==> config.mk <==
export PLATFORM = ihp-sg13g2
export DESIGN_NAME = mem_arbiter
export DESIGN_NICKNAME = d
export VERILOG_FILES = /design/src/rtl/mem_arbiter.sv
export SDC_FILE = /design/constraint.sdc
export NUM_CORES = 1
export LEC_CHECK = 0
export BUFFER_PORTS_ARGS = -buffer_cell sg13g2_buf_2
export CORE_ASPECT_RATIO = 0.6
export CORE_UTILIZATION = 36
export CTS_CLUSTER_DIAMETER = 150
export DETAILED_ROUTE_END_ITERATION = 16
export GPL_TIMING_DRIVEN = 0
export PLACE_DENSITY = 0.65
export SETUP_SLACK_MARGIN = 0.5
export SKIP_CTS_REPAIR_TIMING = 1
export SYNTH_ARGS = -nofsm -noshare
export SYNTH_HDL_FRONTEND = slang
export SYNTH_HIERARCHICAL = 1
export SYNTH_SLANG_ARGS = --single-unit
==> constraint.sdc <==
create_clock -name clk -period 1.4 [get_ports clk]
set_clock_uncertainty 0.15 [all_clocks]
set_input_delay 0.07 -clock clk [delete_from_list [all_inputs] [get_ports clk]]
set_output_delay 0.07 -clock clk [all_outputs]
set_load 0.03 [all_outputs]
==> src/rtl/mem_arbiter.sv <==
// Round-robin two-requester controller for the 256x32 banked memory.
// Sequences address, write-enable and write data, and captures read data after RD_LAT cycles.
module mem_arbiter #(
  parameter int RD_LAT = 1
) (
  input  logic        clk,
  input  logic        rst_n,
  input  logic        req0,
  input  logic        req1,
  input  logic        we0,
  input  logic        we1,
  input  logic [7:0]  addr0,
  input  logic [7:0]  addr1,
  input  logic [31:0] wdata0,
  input  logic [31:0] wdata1,
  output logic        ack0,
  output logic        ack1,
  output logic [31:0] rdata,
  output logic        busy,
  output logic [7:0]  mem_addr,
  output logic        mem_write,
  output logic [31:0] mem_in,
  input  logic [31:0] mem_dout
);

  typedef enum logic [1:0] {
    IDLE   = 2'd0,
    ACCESS = 2'd1,
    DONE   = 2'd2
  } state_t;

  localparam logic [2:0] LAT_CNT = RD_LAT[2:0];

  state_t      state_r, state_nxt_s;
  logic [2:0]  cnt_r, cnt_nxt_s;
  logic        last_r, last_nxt_s;
  logic        gnt_r, gnt_nxt_s;
  logic        we_r, we_nxt_s;
  logic [7:0]  addr_r, addr_nxt_s;
  logic [31:0] wdata_r, wdata_nxt_s;
  logic        write_r, write_nxt_s;
  logic        ack0_r, ack0_nxt_s;
  logic        ack1_r, ack1_nxt_s;
  logic        busy_r, busy_nxt_s;
  logic [31:0] rdata_r, rdata_nxt_s;

  logic        gnt_valid_s;
  logic        gnt_id_s;
  logic        sel_we_s;

  // Next-state and next-output logic; on a tie the requester not served last wins.
  always_comb begin
    state_nxt_s = state_r;
    cnt_nxt_s   = cnt_r;
    last_nxt_s  = last_r;
    gnt_nxt_s   = gnt_r;
    we_nxt_s    = we_r;
    addr_nxt_s  = addr_r;
    wdata_nxt_s = wdata_r;
    write_nxt_s = 1'b0;
    ack0_nxt_s  = 1'b0;
    ack1_nxt_s  = 1'b0;
    busy_nxt_s  = busy_r;
    rdata_nxt_s = rdata_r;
    gnt_valid_s = 1'b0;
    gnt_id_s    = 1'b0;
    sel_we_s    = 1'b0;

    if (req0 && req1) begin
      gnt_valid_s = 1'b1;
      gnt_id_s    = ~last_r;
    end else if (req0) begin
      gnt_valid_s = 1'b1;
      gnt_id_s    = 1'b0;
    end else if (req1) begin
      gnt_valid_s = 1'b1;
      gnt_id_s    = 1'b1;
    end else begin
      gnt_valid_s = 1'b0;
      gnt_id_s    = 1'b0;
    end

    case (state_r)
      IDLE: begin
        busy_nxt_s = 1'b0;
        if (gnt_valid_s) begin
          sel_we_s    = gnt_id_s ? we1 : we0;
          state_nxt_s = ACCESS;
          gnt_nxt_s   = gnt_id_s;
          we_nxt_s    = sel_we_s;
          addr_nxt_s  = gnt_id_s ? addr1 : addr0;
          wdata_nxt_s = gnt_id_s ? wdata1 : wdata0;
          cnt_nxt_s   = sel_we_s ? 3'd0 : LAT_CNT;
          write_nxt_s = sel_we_s;
          busy_nxt_s  = 1'b1;
        end else begin
          state_nxt_s = IDLE;
        end
      end
      ACCESS: begin
        busy_nxt_s = 1'b1;
        if (we_r) begin
          state_nxt_s = DONE;
          ack0_nxt_s  = ~gnt_r;
          ack1_nxt_s  = gnt_r;
        end else if (cnt_r == 3'd0) begin
          state_nxt_s = DONE;
          rdata_nxt_s = mem_dout;
          ack0_nxt_s  = ~gnt_r;
          ack1_nxt_s  = gnt_r;
        end else begin
          cnt_nxt_s = cnt_r - 3'd1;
        end
      end
      DONE: begin
        busy_nxt_s  = 1'b0;
        last_nxt_s  = gnt_r;
        state_nxt_s = IDLE;
      end
      default: begin
        busy_nxt_s  = 1'b0;
        state_nxt_s = IDLE;
      end
    endcase
  end

  // State and registered outputs; reset aborts any access in flight.
  always_ff @(posedge clk or negedge rst_n) begin
    if (!rst_n) begin
      state_r <= IDLE;
      cnt_r   <= 3'd0;
      last_r  <= 1'b1;
      gnt_r   <= 1'b0;
      we_r    <= 1'b0;
      addr_r  <= 8'd0;
      wdata_r <= 32'd0;
      write_r <= 1'b0;
      ack0_r  <= 1'b0;
      ack1_r  <= 1'b0;
      busy_r  <= 1'b0;
      rdata_r <= 32'd0;
    end else begin
      state_r <= state_nxt_s;
      cnt_r   <= cnt_nxt_s;
      last_r  <= last_nxt_s;
      gnt_r   <= gnt_nxt_s;
      we_r    <= we_nxt_s;
      addr_r  <= addr_nxt_s;
      wdata_r <= wdata_nxt_s;
      write_r <= write_nxt_s;
      ack0_r  <= ack0_nxt_s;
      ack1_r  <= ack1_nxt_s;
      busy_r  <= busy_nxt_s;
      rdata_r <= rdata_nxt_s;
    end
  end

  assign ack0      = ack0_r;
  assign ack1      = ack1_r;
  assign rdata     = rdata_r;
  assign busy      = busy_r;
  assign mem_addr  = addr_r;
  assign mem_write = write_r;
  assign mem_in    = wdata_r;

  mem_arbiter_checker u_checker (
    .clk       (clk),
    .rst_n     (rst_n),
    .ack0      (ack0_r),
    .ack1      (ack1_r),
    .busy      (busy_r),
    .mem_write (write_r)
  );

endmodule

// Protocol invariants: acks are mutually exclusive, writes only happen while busy.
module mem_arbiter_checker (
  input logic clk,
  input logic rst_n,
  input logic ack0,
  input logic ack1,
  input logic busy,
  input logic mem_write
);

  ack_onehot_a: assert property (@(posedge clk) disable iff (!rst_n) !(ack0 && ack1));
  write_busy_a: assert property (@(posedge clk) disable iff (!rst_n) mem_write |-> busy);

endmodule

==> out/summary.txt, run 1 <==
die span in y: 142 um
R2R cell count: 7
share of cells above drive strength 1: 0.412
RSZ-0062 raised after global routing: yes
Max Clock Freq: 0.827 GHz
Sequential Power Share: 0.426
fin util: 0.667
Layout Nets: 741
syn nets: 372
Clk pwr share: 0.205
Avg Inst Size Synth: 27.1 um^2
GRT Metal2 Usage: 0.149
Worst setup EP type: flop
hold_sp: wdata1[26]
Initial Utilization: 0.378
worst vdd ir: 21.8 mV
first-pass GRT wire length: 22,700 um
fin crit period: 1.21 ns
CTS tree: done
clk sinks: 84
RR Endpoint: rdata[21]$_DFFE_PN0P_
DR vias/cell: 5.23
H-tree depth: 4
pre-CTS WS: -0.0974 ns
register clock-pin slew on the reported worst setup and hold paths: 0.03 ns
Detailed Place HPWL: 12,900 um
Final Max Tran Viols: 0
combinational group share of total power: 0.369
Synth Register Bits: 84
PwrDens: 1020 mW/mm^2
crit path launch type: flop
initial antenna violation count: 0
num rows: 27
worst-margin pin slew: 0.244 ns
post-synthesis cell type count: 27
drt initial violations: 111
synthesized instance count: 254
setup violators final: 0
min-delay worst type: input pin to flop
crit path kind: flop to flop
ant diodes: 0
Final Cycle Share: 0.863
Fin. Hold Viols: 8
sw frac: 0.270
relative slew slack: 0.903
largest net degree at the start of global routing: 17
synth warn: 3
CTS buffer count: 17
die area: 0.0303 mm^2
GPL Wtd Cong: 0.582
Die X-Extent: 213 um
hold depth: 3
I/O Buffers: 193
Metal4 Use GR: 0
Psw: 3.32 mW
clock latency on the worst-skew pair: 0.30 ns
Worst Setup Slack, final: 0.191 ns
vias in the first global route: 3,177
Post-Syn Area: 0.00687 mm^2
Residual DRC: 0
tapcell count: 0
RR Startpoint: state_r[1]$_DFFE_PN0P_
Layout area overhead: 76.3%
status: finished, violations left
max-fanout violation count: 1
maximum fanout along the worst path: 8
Ports: 194
GRT busiest layer: Metal2
grt Metal3 use: 0.127
Crit path required time: 1.42 ns
core area: 0.0182 mm^2
failing checks: hold timing, fanout limit
total number of vias: 3,309
Initial DRT Pass Iterations: 4
reg2reg setup slack: 0.19 ns
worst hold margin: -0.0752 ns
gr usage total: 0.0684
ANT nets after route: 0
WP data arrival: 1.23 ns
Leakage: 531 nW
Worst Hold Path EP: mem_in[26]$_DFFE_PN0P_
post-synthesis sequential area ratio: 0.599
gr ovfl total: 0
max_cap viols: 0
Max Buffers Root-to-Sink: 2
final wirelength: 19,300 um
root buffer cell: buf_8
Avg WL per Cell: 30.5 um
Power Internal: 8.99 mW
==> critical path, stage by stage, from the launching register on <==
cell and delay (ns):
dfrbpq_2 0.19, nand2b_2 0.14, nor2_2 0.10, and2_1 0.12
buf_8 0.10, buf_16 0.08, buf_16 0.07, mux2_1 0.15
==> power groups by stage <==
stage / Combinational [mW] / Sequential [mW] / Clock [mW]
final: 4.55 / 5.25 / 2.52
after global routing: 4.80 / 5.34 / 2.65
after CTS: 3.91 / 5.23 / 2.57
after detailed placement: 3.91 / 5.24 / 0
after global placement: 3.81 / 5.22 / 0
after floorplan: 1.59 / 6.18 / 0
==> state kept, by name, summed over array words and instances, names as in the netlist <==
name and cells:
last_r 1, busy 1, ack0 1, cnt_r 3
mem_write 1, we_r 1, state_r 2, gnt_r 1
ack1 1, rdata 32, mem_in 32, mem_addr 8
==> metrics by stage <==
| step | instance area [um^2] | TNS [ns] | cells | power [mW] |
|---|---|---|---|---|
| global placement | 8670 | -8.50 | 447 | 9.04 |
| CTS | 9670 | -3.13 | 501 | 11.7 |
| detailed placement | 8860 | -2.81 | 472 | 9.15 |
| finish | 12100 | 0 | 633 | 12.3 |
| global route | 12100 | 0 | 633 | 12.8 |
| floorplan | 6920 | 0 | 254 | 7.76 |
==> kinds of logic after synthesis <==
| logic type | count (synthesis) | share of synthesized area |
|---|---|---|
| muxes | 112 | 0.296 |
| DFF | 84 | 0.599 |
| and+or+nand+nor | 25 | 0.0343 |
| buffers and inverters | 18 | 0.0472 |
| AOI/OAI and AO/OA | 15 | 0.0243 |
==> per-layer routing <==
metal / routed length (um) / vias to the layer above / share of wire
Metal1: - / 1733 / -
Metal2: 10600 / 1548 / 0.55
Metal3: 8520 / 28 / 0.44
Metal4: 121 / 0 / 0.0063
Metal5: 0 / - / 0
==> cell usage after synthesis (all sizes together) <==
master / count / share of area
mux2: 112 / 0.30
dfrbpq: 84 / 0.60
buf: 13 / 0.043
nand2: 6 / 0.0069
inv: 5 / 0.0040
nor2: 5 / 0.0058
o21ai: 5 / 0.0066
a21oi: 4 / 0.0061
and2: 4 / 0.0053
a221oi: 3 / 0.0063
nand2b: 3 / 0.0048
a21o: 2 / 0.0037
nor3: 2 / 0.0037
or2: 2 / 0.0029
a22oi: 1 / 0.0016
and3: 1 / 0.0018
nand3b: 1 / 0.0018
nor2b: 1 / 0.0013
==> cell usage in the layout, fill, tap and decap left out <==
| master | n |
|---|---|
| buf_2 | 197 |
| mux2_1 | 112 |
| dlygate4sd3_1 | 106 |
| dfrbpq_1 | 79 |
| buf_1 | 28 |
| buf_16 | 27 |
| buf_8 | 20 |
| inv_1 | 17 |
| nand2_1 | 5 |
| o21ai_1 | 5 |
| dfrbpq_2 | 5 |
| and2_1 | 4 |
| nor2_1 | 3 |
| a21oi_2 | 3 |
| a221oi_1 | 3 |
| nand2b_2 | 2 |
| a21o_1 | 2 |
| nor2_2 | 2 |
| buf_4 | 2 |
| or2_1 | 1 |
| nor3_2 | 1 |
| nor3_1 | 1 |
| nor2b_1 | 1 |
| and3_1 | 1 |
| a21oi_1 | 1 |
| nand3b_1 | 1 |
| nand2_2 | 1 |
| or2_2 | 1 |
| nand2b_1 | 1 |
| a22oi_1 | 1 |
==> how the worst max path moves through the flow <==
stage | from | end | cells after the start
6_report | state_r[1]$_DFFE_PN0P_ | rdata[21]$_DFFE_PN0P_ | 7
5_1_grt | state_r[1]$_DFFE_PN0P_ | rdata[1]$_DFFE_PN0P_ | 7
4_1_cts | state_r[1]$_DFFE_PN0P_ | rdata[18]$_DFFE_PN0P_ | 7
3_5_place_dp | state_r[1]$_DFFE_PN0P_ | rdata[18]$_DFFE_PN0P_ | 7
3_3_place_gp | rst_n | mem_in[30]$_DFFE_PN0P_ | 1
2_1_floorplan | state_r[1]$_DFFE_PN0P_ | rdata[0]$_DFFE_PN0P_ | 6
==> cell type report <==
cell class,count,area [um^2]
Fill cell,758,6060
Timing Repair Buffer,350,4300
Sequential cell,84,4120
Multi-Input combinational cell,152,2450
Clock buffer,17,749
Buffer,13,394
Clock inverter,12,65.3
Inverter,5,27.2
(Power assumes the default switching activity.)
==> run 2, diff against run 1 <==
--- a/config.mk
+++ b/config.mk
@@ -7,10 +7,11 @@
 export LEC_CHECK = 0
 export BUFFER_PORTS_ARGS = -buffer_cell sg13g2_buf_2
+export CAP_MARGIN = 20
 export CORE_ASPECT_RATIO = 0.6
-export CORE_UTILIZATION = 36
+export CORE_UTILIZATION = 38
 export CTS_CLUSTER_DIAMETER = 150
 export DETAILED_ROUTE_END_ITERATION = 16
 export GPL_TIMING_DRIVEN = 0
-export PLACE_DENSITY = 0.65
+export PLACE_DENSITY = 0.68
 export SETUP_SLACK_MARGIN = 0.5
 export SKIP_CTS_REPAIR_TIMING = 1
--- a/constraint.sdc
+++ b/constraint.sdc
@@ -3,3 +3,3 @@
 set_input_delay 0.07 -clock clk [delete_from_list [all_inputs] [get_ports clk]]
 set_output_delay 0.07 -clock clk [all_outputs]
-set_load 0.03 [all_outputs]
+set_load 0.02 [all_outputs]
==> run 2 against run 1 <==
  * The flow still finishes with violations (hold timing, fanout limit)
  * Sequential cell count unchanged
  * Critical path depth is the same
  * Power fell by 0.64%
  * Global-route usage increased by 0.28 points
  * Cell area up 2.4%
  * Critical endpoint is now rdata[24]$_DFFE_PN0P_
==> out/summary.txt, run 2 (synthesis gave the netlist of run 1 again) <==
vias in the first global route: 3,278 (was 3,177)
root buffer cell: buf_8 (unchanged)
crit path launch type: flop (unchanged)
clk sinks: 84 (unchanged)
failing checks: hold timing, fanout limit (unchanged)
Top Layer Used: Metal4 (unchanged)
Max Clock Freq: 0.825 GHz (was 0.827 GHz)
DR WL Metal4: 191 um (was 121 um)
GPL Wtd Cong: 0.570 (was 0.582)
Detailed Place HPWL: 12,900 um (about the same)
Residual DRC: 0 (unchanged)
WP data arrival: 1.23 ns (about the same)
maximum fanout along the worst path: 8 (unchanged)
I/O Buffers: 193 (unchanged)
RSZ-0062 raised after global routing: yes (unchanged)
first-pass GRT wire length: 23,100 um (was 22,700 um)
gr usage total: 0.0711 (was 0.0684)
DR vias/cell: 5.26 (was 5.23)
final wirelength: 19,500 um (was 19,300 um)
tapcell count: 0 (unchanged)
PwrDens: 986 mW/mm^2 (was 1020 mW/mm^2)
status: finished, violations left (unchanged)
max-fanout violation count: 1 (unchanged)
Metal2 Routed Length: 10,600 um (about the same)
Final Max Tran Viols: 0 (unchanged)
Final Cycle Share: 0.866 (was 0.863)
worst-margin pin slew: 0.249 ns (was 0.244 ns)
max_cap viols: 0 (unchanged)
Ports: 194 (unchanged)
pre-CTS WS: -0.110 ns (was -0.0974 ns)
min-delay worst type: input pin to flop (unchanged)
die span in y: 139 um (was 142 um)
initial antenna violation count: 0 (unchanged)
num rows: 27 (unchanged)
ant diodes: 0 (unchanged)
Initial DRT Pass Iterations: 4 (unchanged)
worst vdd ir: 20.1 mV (was 21.8 mV)
Worst setup EP type: flop (unchanged)
worst hold margin: -0.0807 ns (was -0.0752 ns)
CTS buffer count: 17 (unchanged)
setup violators final: 0 (unchanged)
Leakage: 489 nW (was 531 nW)
Fin. Hold Viols: 7 (was 8)
Max Buffers Root-to-Sink: 2 (unchanged)
Layout area overhead: 80.5% (was 76.3%)
fin crit period: 1.21 ns (about the same)
CTS tree: done (unchanged)
Layout Nets: 745 (was 741)
commonest non-fill, non-tap cells in the layout: buf_2, mux2_1, dlygate4sd3_1 (unchanged)
Die X-Extent: 209 um (was 213 um)
total number of vias: 3,350 (was 3,309)
Crit path required time: 1.42 ns (about the same)
share of cells above drive strength 1: 0.408 (was 0.412)
drt initial violations: 116 (was 111)
Worst Setup Slack, final: 0.188 ns (was 0.191 ns)
WL Metal3: 8740 um (was 8520 um)
die area: 0.0290 mm^2 (was 0.0303 mm^2)
Setup TNS Final: 0 ns (unchanged)
Initial Utilization: 0.389 (was 0.378)
gr ovfl total: 0 (unchanged)
largest net degree at the start of global routing: 17 (unchanged)
H-tree depth: 4 (unchanged)
relative slew slack: 0.901 (was 0.903)
commonest non-fill, non-tap cell in the layout: buf_2 (unchanged)
clock latency on the worst-skew pair: 0.30 ns (about the same)
ANT nets after route: 0 (unchanged)
register clock-pin slew on the reported worst setup and hold paths: 0.03 ns (about the same)
Avg WL per Cell: 30.6 um (was 30.5 um)
core area: 0.0177 mm^2 (was 0.0182 mm^2)
crit path kind: flop to flop (unchanged)
run 2: changes by cell type in the layout (fill, tap and decap cells not counted):
cell / change
dfrbpq_2: -2
buf_4: -2
dfrbpq_1: +2
nand2_1: -1
buf_16: +10
buf_8: -7
nand2_2: +1
dlygate4sd3_1: +1
buf_2: -1
buf_1: +3
run 2: through the flow:
| stage | power (mW) | hold slack, ns | util | instance area [um^2] | instances |
|---|---|---|---|---|---|
| finish | 12.2 | -0.0807 | 0.702 | 12400 | 637 |
| global route | 12.7 | -0.0898 | 0.702 | 12400 | 637 |
| CTS | 11.3 | -0.204 | 0.547 | 9670 | 501 |
| detailed placement | 8.76 | 0.110 | 0.501 | 8860 | 472 |
| global placement | 8.65 | 0.109 | 0.491 | 8670 | 447 |
| floorplan | 7.38 | 0.0170 | - | 6920 | 254 |
run 2: path summary, 6_finish.rpt:
check                      depth (start not counted)                      to              startpoint  slack (ns)
max                                                7   rdata[24]$_DFFE_PN0P_  state_r[1]$_DFFE_PN0P_        0.19
min                                                4     mem_write$_DFF_PN0_                    req0       -0.08
max reg2reg                                        7   rdata[24]$_DFFE_PN0P_  state_r[1]$_DFFE_PN0P_        0.19
min reg2reg                                        1          ack0$_DFF_PN0_       gnt_r$_DFFE_PN0P_        0.15
max in group asynchronous                          4    cnt_r[0]$_DFFE_PN0P_                   rst_n        0.63
min in group asynchronous                          3  mem_in[13]$_DFFE_PN0P_                   rst_n        0.12
run 2: layout make-up:
class	instances	area, um^2
Multi-Input combinational cell	152	2460
Buffer	13	524
Fill cell	713	5280
Timing Repair Buffer	354	4460
Clock inverter	12	65.3
Clock buffer	17	749
Sequential cell	84	4120
Inverter	5	27.2
run 2: per-layer routing:
metal,vias up,GRT usage
Metal1,1736,-
Metal2,1577,0.154
Metal3,37,0.132
Metal4,0,0
Metal5,-,0
run 2: worst max-delay path, stage by stage (launching register included):
cell and delay, ns:
dfrbpq_2 0.18, nand2b_2 0.13, nor2_2 0.09, and2_1 0.12, buf_8 0.10, buf_16 0.08
buf_16 0.07, mux2_1 0.16
run 2: power breakdown:
part / switching (mW) / internal, mW
Sequential: 0.397 / 4.85
Combinational: 1.81 / 2.65
Clock: 0.787 / 1.73
==> run 3, diff against run 2 <==
- CORE_MARGIN: default -> 18
- CORE_UTILIZATION: 38 -> 48
- PLACE_DENSITY: 0.68 -> 0.83
==> run 3 against run 2 <==
  * The flow still finishes with violations (hold timing, fanout limit)
  * Clock power hardly changed
  * Via count is 7.1% higher
  * Global-route usage is 1.6 points higher
  * Combinational power is 4% lower
  * Non-clock buffer count is 7 lower
  * Sequential power is 1% higher
  * Register-to-register slack hardly changed
  * Setup slack worse by 0.0058 ns
  * Routed wire length is 12% higher
  * Count of clock-buffer cells in the layout stayed put
  * Critical endpoint is now mem_in[19]$_DFFE_PN0P_
  * Largest power group unchanged
  * Highest routed layer unchanged
==> out/summary.txt, run 3 (synthesis gave the netlist of run 1 again) <==
Layout area overhead: 75.4% (was 80.5%)
Sequential Power Share: 0.437 (was 0.429)
RR Startpoint: last_r$_DFFE_PN1P_ (was state_r[1]$_DFFE_PN0P_)
status: finished, violations left (unchanged)
crit path kind: flop to flop (unchanged)
tapcell count: 0 (unchanged)
post-placement cell area: 0.00886 mm^2 (about the same)
ant diodes: 0 (unchanged)
PwrDens: 1010 mW/mm^2 (was 986 mW/mm^2)
Die X-Extent: 191 um (was 209 um)
largest net degree at the start of global routing: 17 (unchanged)
die span in y: 129 um (was 139 um)
Fillers: 377 (was 713)
share of cells above drive strength 1: 0.417 (was 0.408)
Worst Hold Path EP: mem_addr[4]$_DFFE_PN0P_ (was mem_write$_DFF_PN0_)
critical path cell sequence: nand2b_2 -> nand2_2 -> buf_8 -> buf_16 -> mux2_1 -> mux2_1 (was nand2b_2 -> nor2_2 -> and2_1 -> buf_8 -> buf_16 -> buf_16 -> mux2_1)
Critical Path Max Stage Delay: 0.19 ns (was 0.18 ns)
Ports: 194 (unchanged)
gr usage total: 0.0874 (was 0.0711)
failing checks: hold timing, fanout limit (unchanged)
combinational group share of total power: 0.353 (was 0.365)
die area: 0.0245 mm^2 (was 0.0290 mm^2)
maximum fanout along the worst path: 8 (unchanged)
Residual DRC: 0 (unchanged)
CTS buffer count: 17 (unchanged)
min-delay worst type: input pin to flop (unchanged)
hold depth: 3 (was 4)
Fin. Hold Viols: 8 (was 7)
Power Internal: 8.98 mW (was 9.24 mW)
Worst setup EP type: flop (unchanged)
root buffer cell: buf_8 (unchanged)
Layout Nets: 738 (was 745)
total number of vias: 3,588 (was 3,350)
sw frac: 0.260 (was 0.245)
core area: 0.0140 mm^2 (was 0.0177 mm^2)
commonest non-fill, non-tap cells in the layout: buf_2, mux2_1, dlygate4sd3_1 (unchanged)
fin util: 0.863 (was 0.702)
H-tree depth: 4 (unchanged)
Clk pwr share: 0.210 (was 0.206)
Max Buffers Root-to-Sink: 2 (unchanged)
Max Clock Freq: 0.821 GHz (was 0.825 GHz)
Psw: 3.15 mW (was 3.00 mW)
RR Endpoint: mem_in[19]$_DFFE_PN0P_ (was rdata[24]$_DFFE_PN0P_)
Final Max Tran Viols: 0 (unchanged)
worst hold margin: -0.0630 ns (was -0.0807 ns)
drt initial violations: 307 (was 116)
fin crit period: 1.22 ns (was 1.21 ns)
GPL Wtd Cong: 0.583 (was 0.570)
final wirelength: 21,800 um (was 19,500 um)
relative slew slack: 0.893 (was 0.901)
hold_sp: addr0[4] (was req0)
num rows: 24 (was 27)
setup violators final: 0 (unchanged)
clk sinks: 84 (unchanged)
Initial DRT Pass Iterations: 4 (unchanged)
crit path launch type: flop (unchanged)
Overall Power: 12.1 mW (was 12.2 mW)
initial antenna violation count: 0 (unchanged)
Detailed Place HPWL: 13,000 um (was 12,900 um)
first-pass GRT wire length: 23,600 um (was 23,100 um)
critical path's slowest cell: dfrbpq_2 (unchanged)
commonest non-fill, non-tap cell in the layout: buf_2 (unchanged)
pre-CTS WS: -0.0814 ns (was -0.110 ns)
gr ovfl total: 0 (unchanged)
DR vias/cell: 5.70 (was 5.26)
CTS tree: done (unchanged)
worst-margin pin slew: 0.267 ns (was 0.249 ns)
ANT nets after route: 0 (unchanged)
DP Cell Count: 473 (was 472)
RSZ-0062 raised after global routing: yes (unchanged)
Top cell by count, worst path: mux2_1 (was buf_16)
Leakage: 284 nW (was 489 nW)
clock latency on the worst-skew pair: 0.29 ns (was 0.30 ns)
Crit path required time: 1.42 ns (about the same)
Layout Cells excl Fill: 630 (was 637)
Initial Utilization: 0.492 (was 0.389)
worst vdd ir: 7.96 mV (was 20.1 mV)
max-fanout violation count: 1 (unchanged)
Layout Cell Area excl Fill: 0.0121 mm^2 (was 0.0124 mm^2)
max_cap viols: 0 (unchanged)
Final Cycle Share: 0.870 (was 0.866)
vias in the first global route: 3,172 (was 3,278)
register clock-pin slew on the reported worst setup and hold paths: 0.03 ns (about the same)
Setup TNS Final: 0 ns (unchanged)
I/O Buffers: 193 (unchanged)
Worst Setup Slack, final: 0.182 ns (was 0.188 ns)
WP data arrival: 1.24 ns (was 1.23 ns)
reg2reg setup slack: 0.18 ns (was 0.19 ns)
Avg WL per Cell: 34.6 um (was 30.6 um)
R2R cell count: 6 (was 7)
## run 3: cell count changes in the layout (fill, tap and decap cells not counted), sizes merged
cell / delta
buf: -6
dlygate4sd3: -1
## run 3: how the worst max path moves through the flow
stage | from | to | slack (ns) | depth (start not counted)
floorplan | state_r[1]$_DFFE_PN0P_ | rdata[0]$_DFFE_PN0P_ | 0.30 | 6
global route | state_r[1]$_DFFE_PN0P_ | rdata[5]$_DFFE_PN0P_ | 0.13 | 7
finish | last_r$_DFFE_PN1P_ | mem_in[19]$_DFFE_PN0P_ | 0.18 | 6
global placement | rst_n | rdata[28]$_DFFE_PN0P_ | -0.09 | 1
CTS | state_r[1]$_DFFE_PN0P_ | rdata[8]$_DFFE_PN0P_ | -0.1 | 7
detailed placement | state_r[1]$_DFFE_PN0P_ | rdata[8]$_DFFE_PN0P_ | -0.08 | 7
## run 3: worst max-delay path: cells and delay by family, from the launching register on
| family | cells | cell delay [ns] |
|---|---|---|
| DFF | 1 | 0.19 |
| muxes | 2 | 0.29 |
| buffers and inverters | 2 | 0.21 |
| and+or+nand+nor | 2 | 0.25 |
## run 3: per-layer routing
layer,vias up,wire length [um],GRT usage,part of all wire
Metal5,-,0,0,0
Metal4,0,1010,0,0.046
Metal3,114,9380,0.154,0.43
Metal2,1750,11400,0.202,0.52
Metal1,1724,-,-,-
## run 3: power by group through the flow
| stage | logic (mW) | clock network (mW) | registers [mW] |
|---|---|---|---|
| floorplan | 1.59 | 0 | 5.79 |
| global placement | 3.40 | 0 | 5.22 |
| detailed placement | 3.51 | 0 | 5.25 |
| CTS | 3.54 | 2.55 | 5.24 |
| global route | 4.50 | 2.65 | 5.38 |
| finish | 4.28 | 2.55 | 5.30 |
## run 3: area by class of cell
type,instances,area (um^2),share of cell area
sequential,84,4120,0.342
buffer,13,372,0.0309
inverter,5,27.2,0.00226
multi-input combinational,152,2460,0.204
clock inverter,12,65.3,0.00542
timing repair buffer,347,4260,0.353
clock buffer,17,749,0.0622
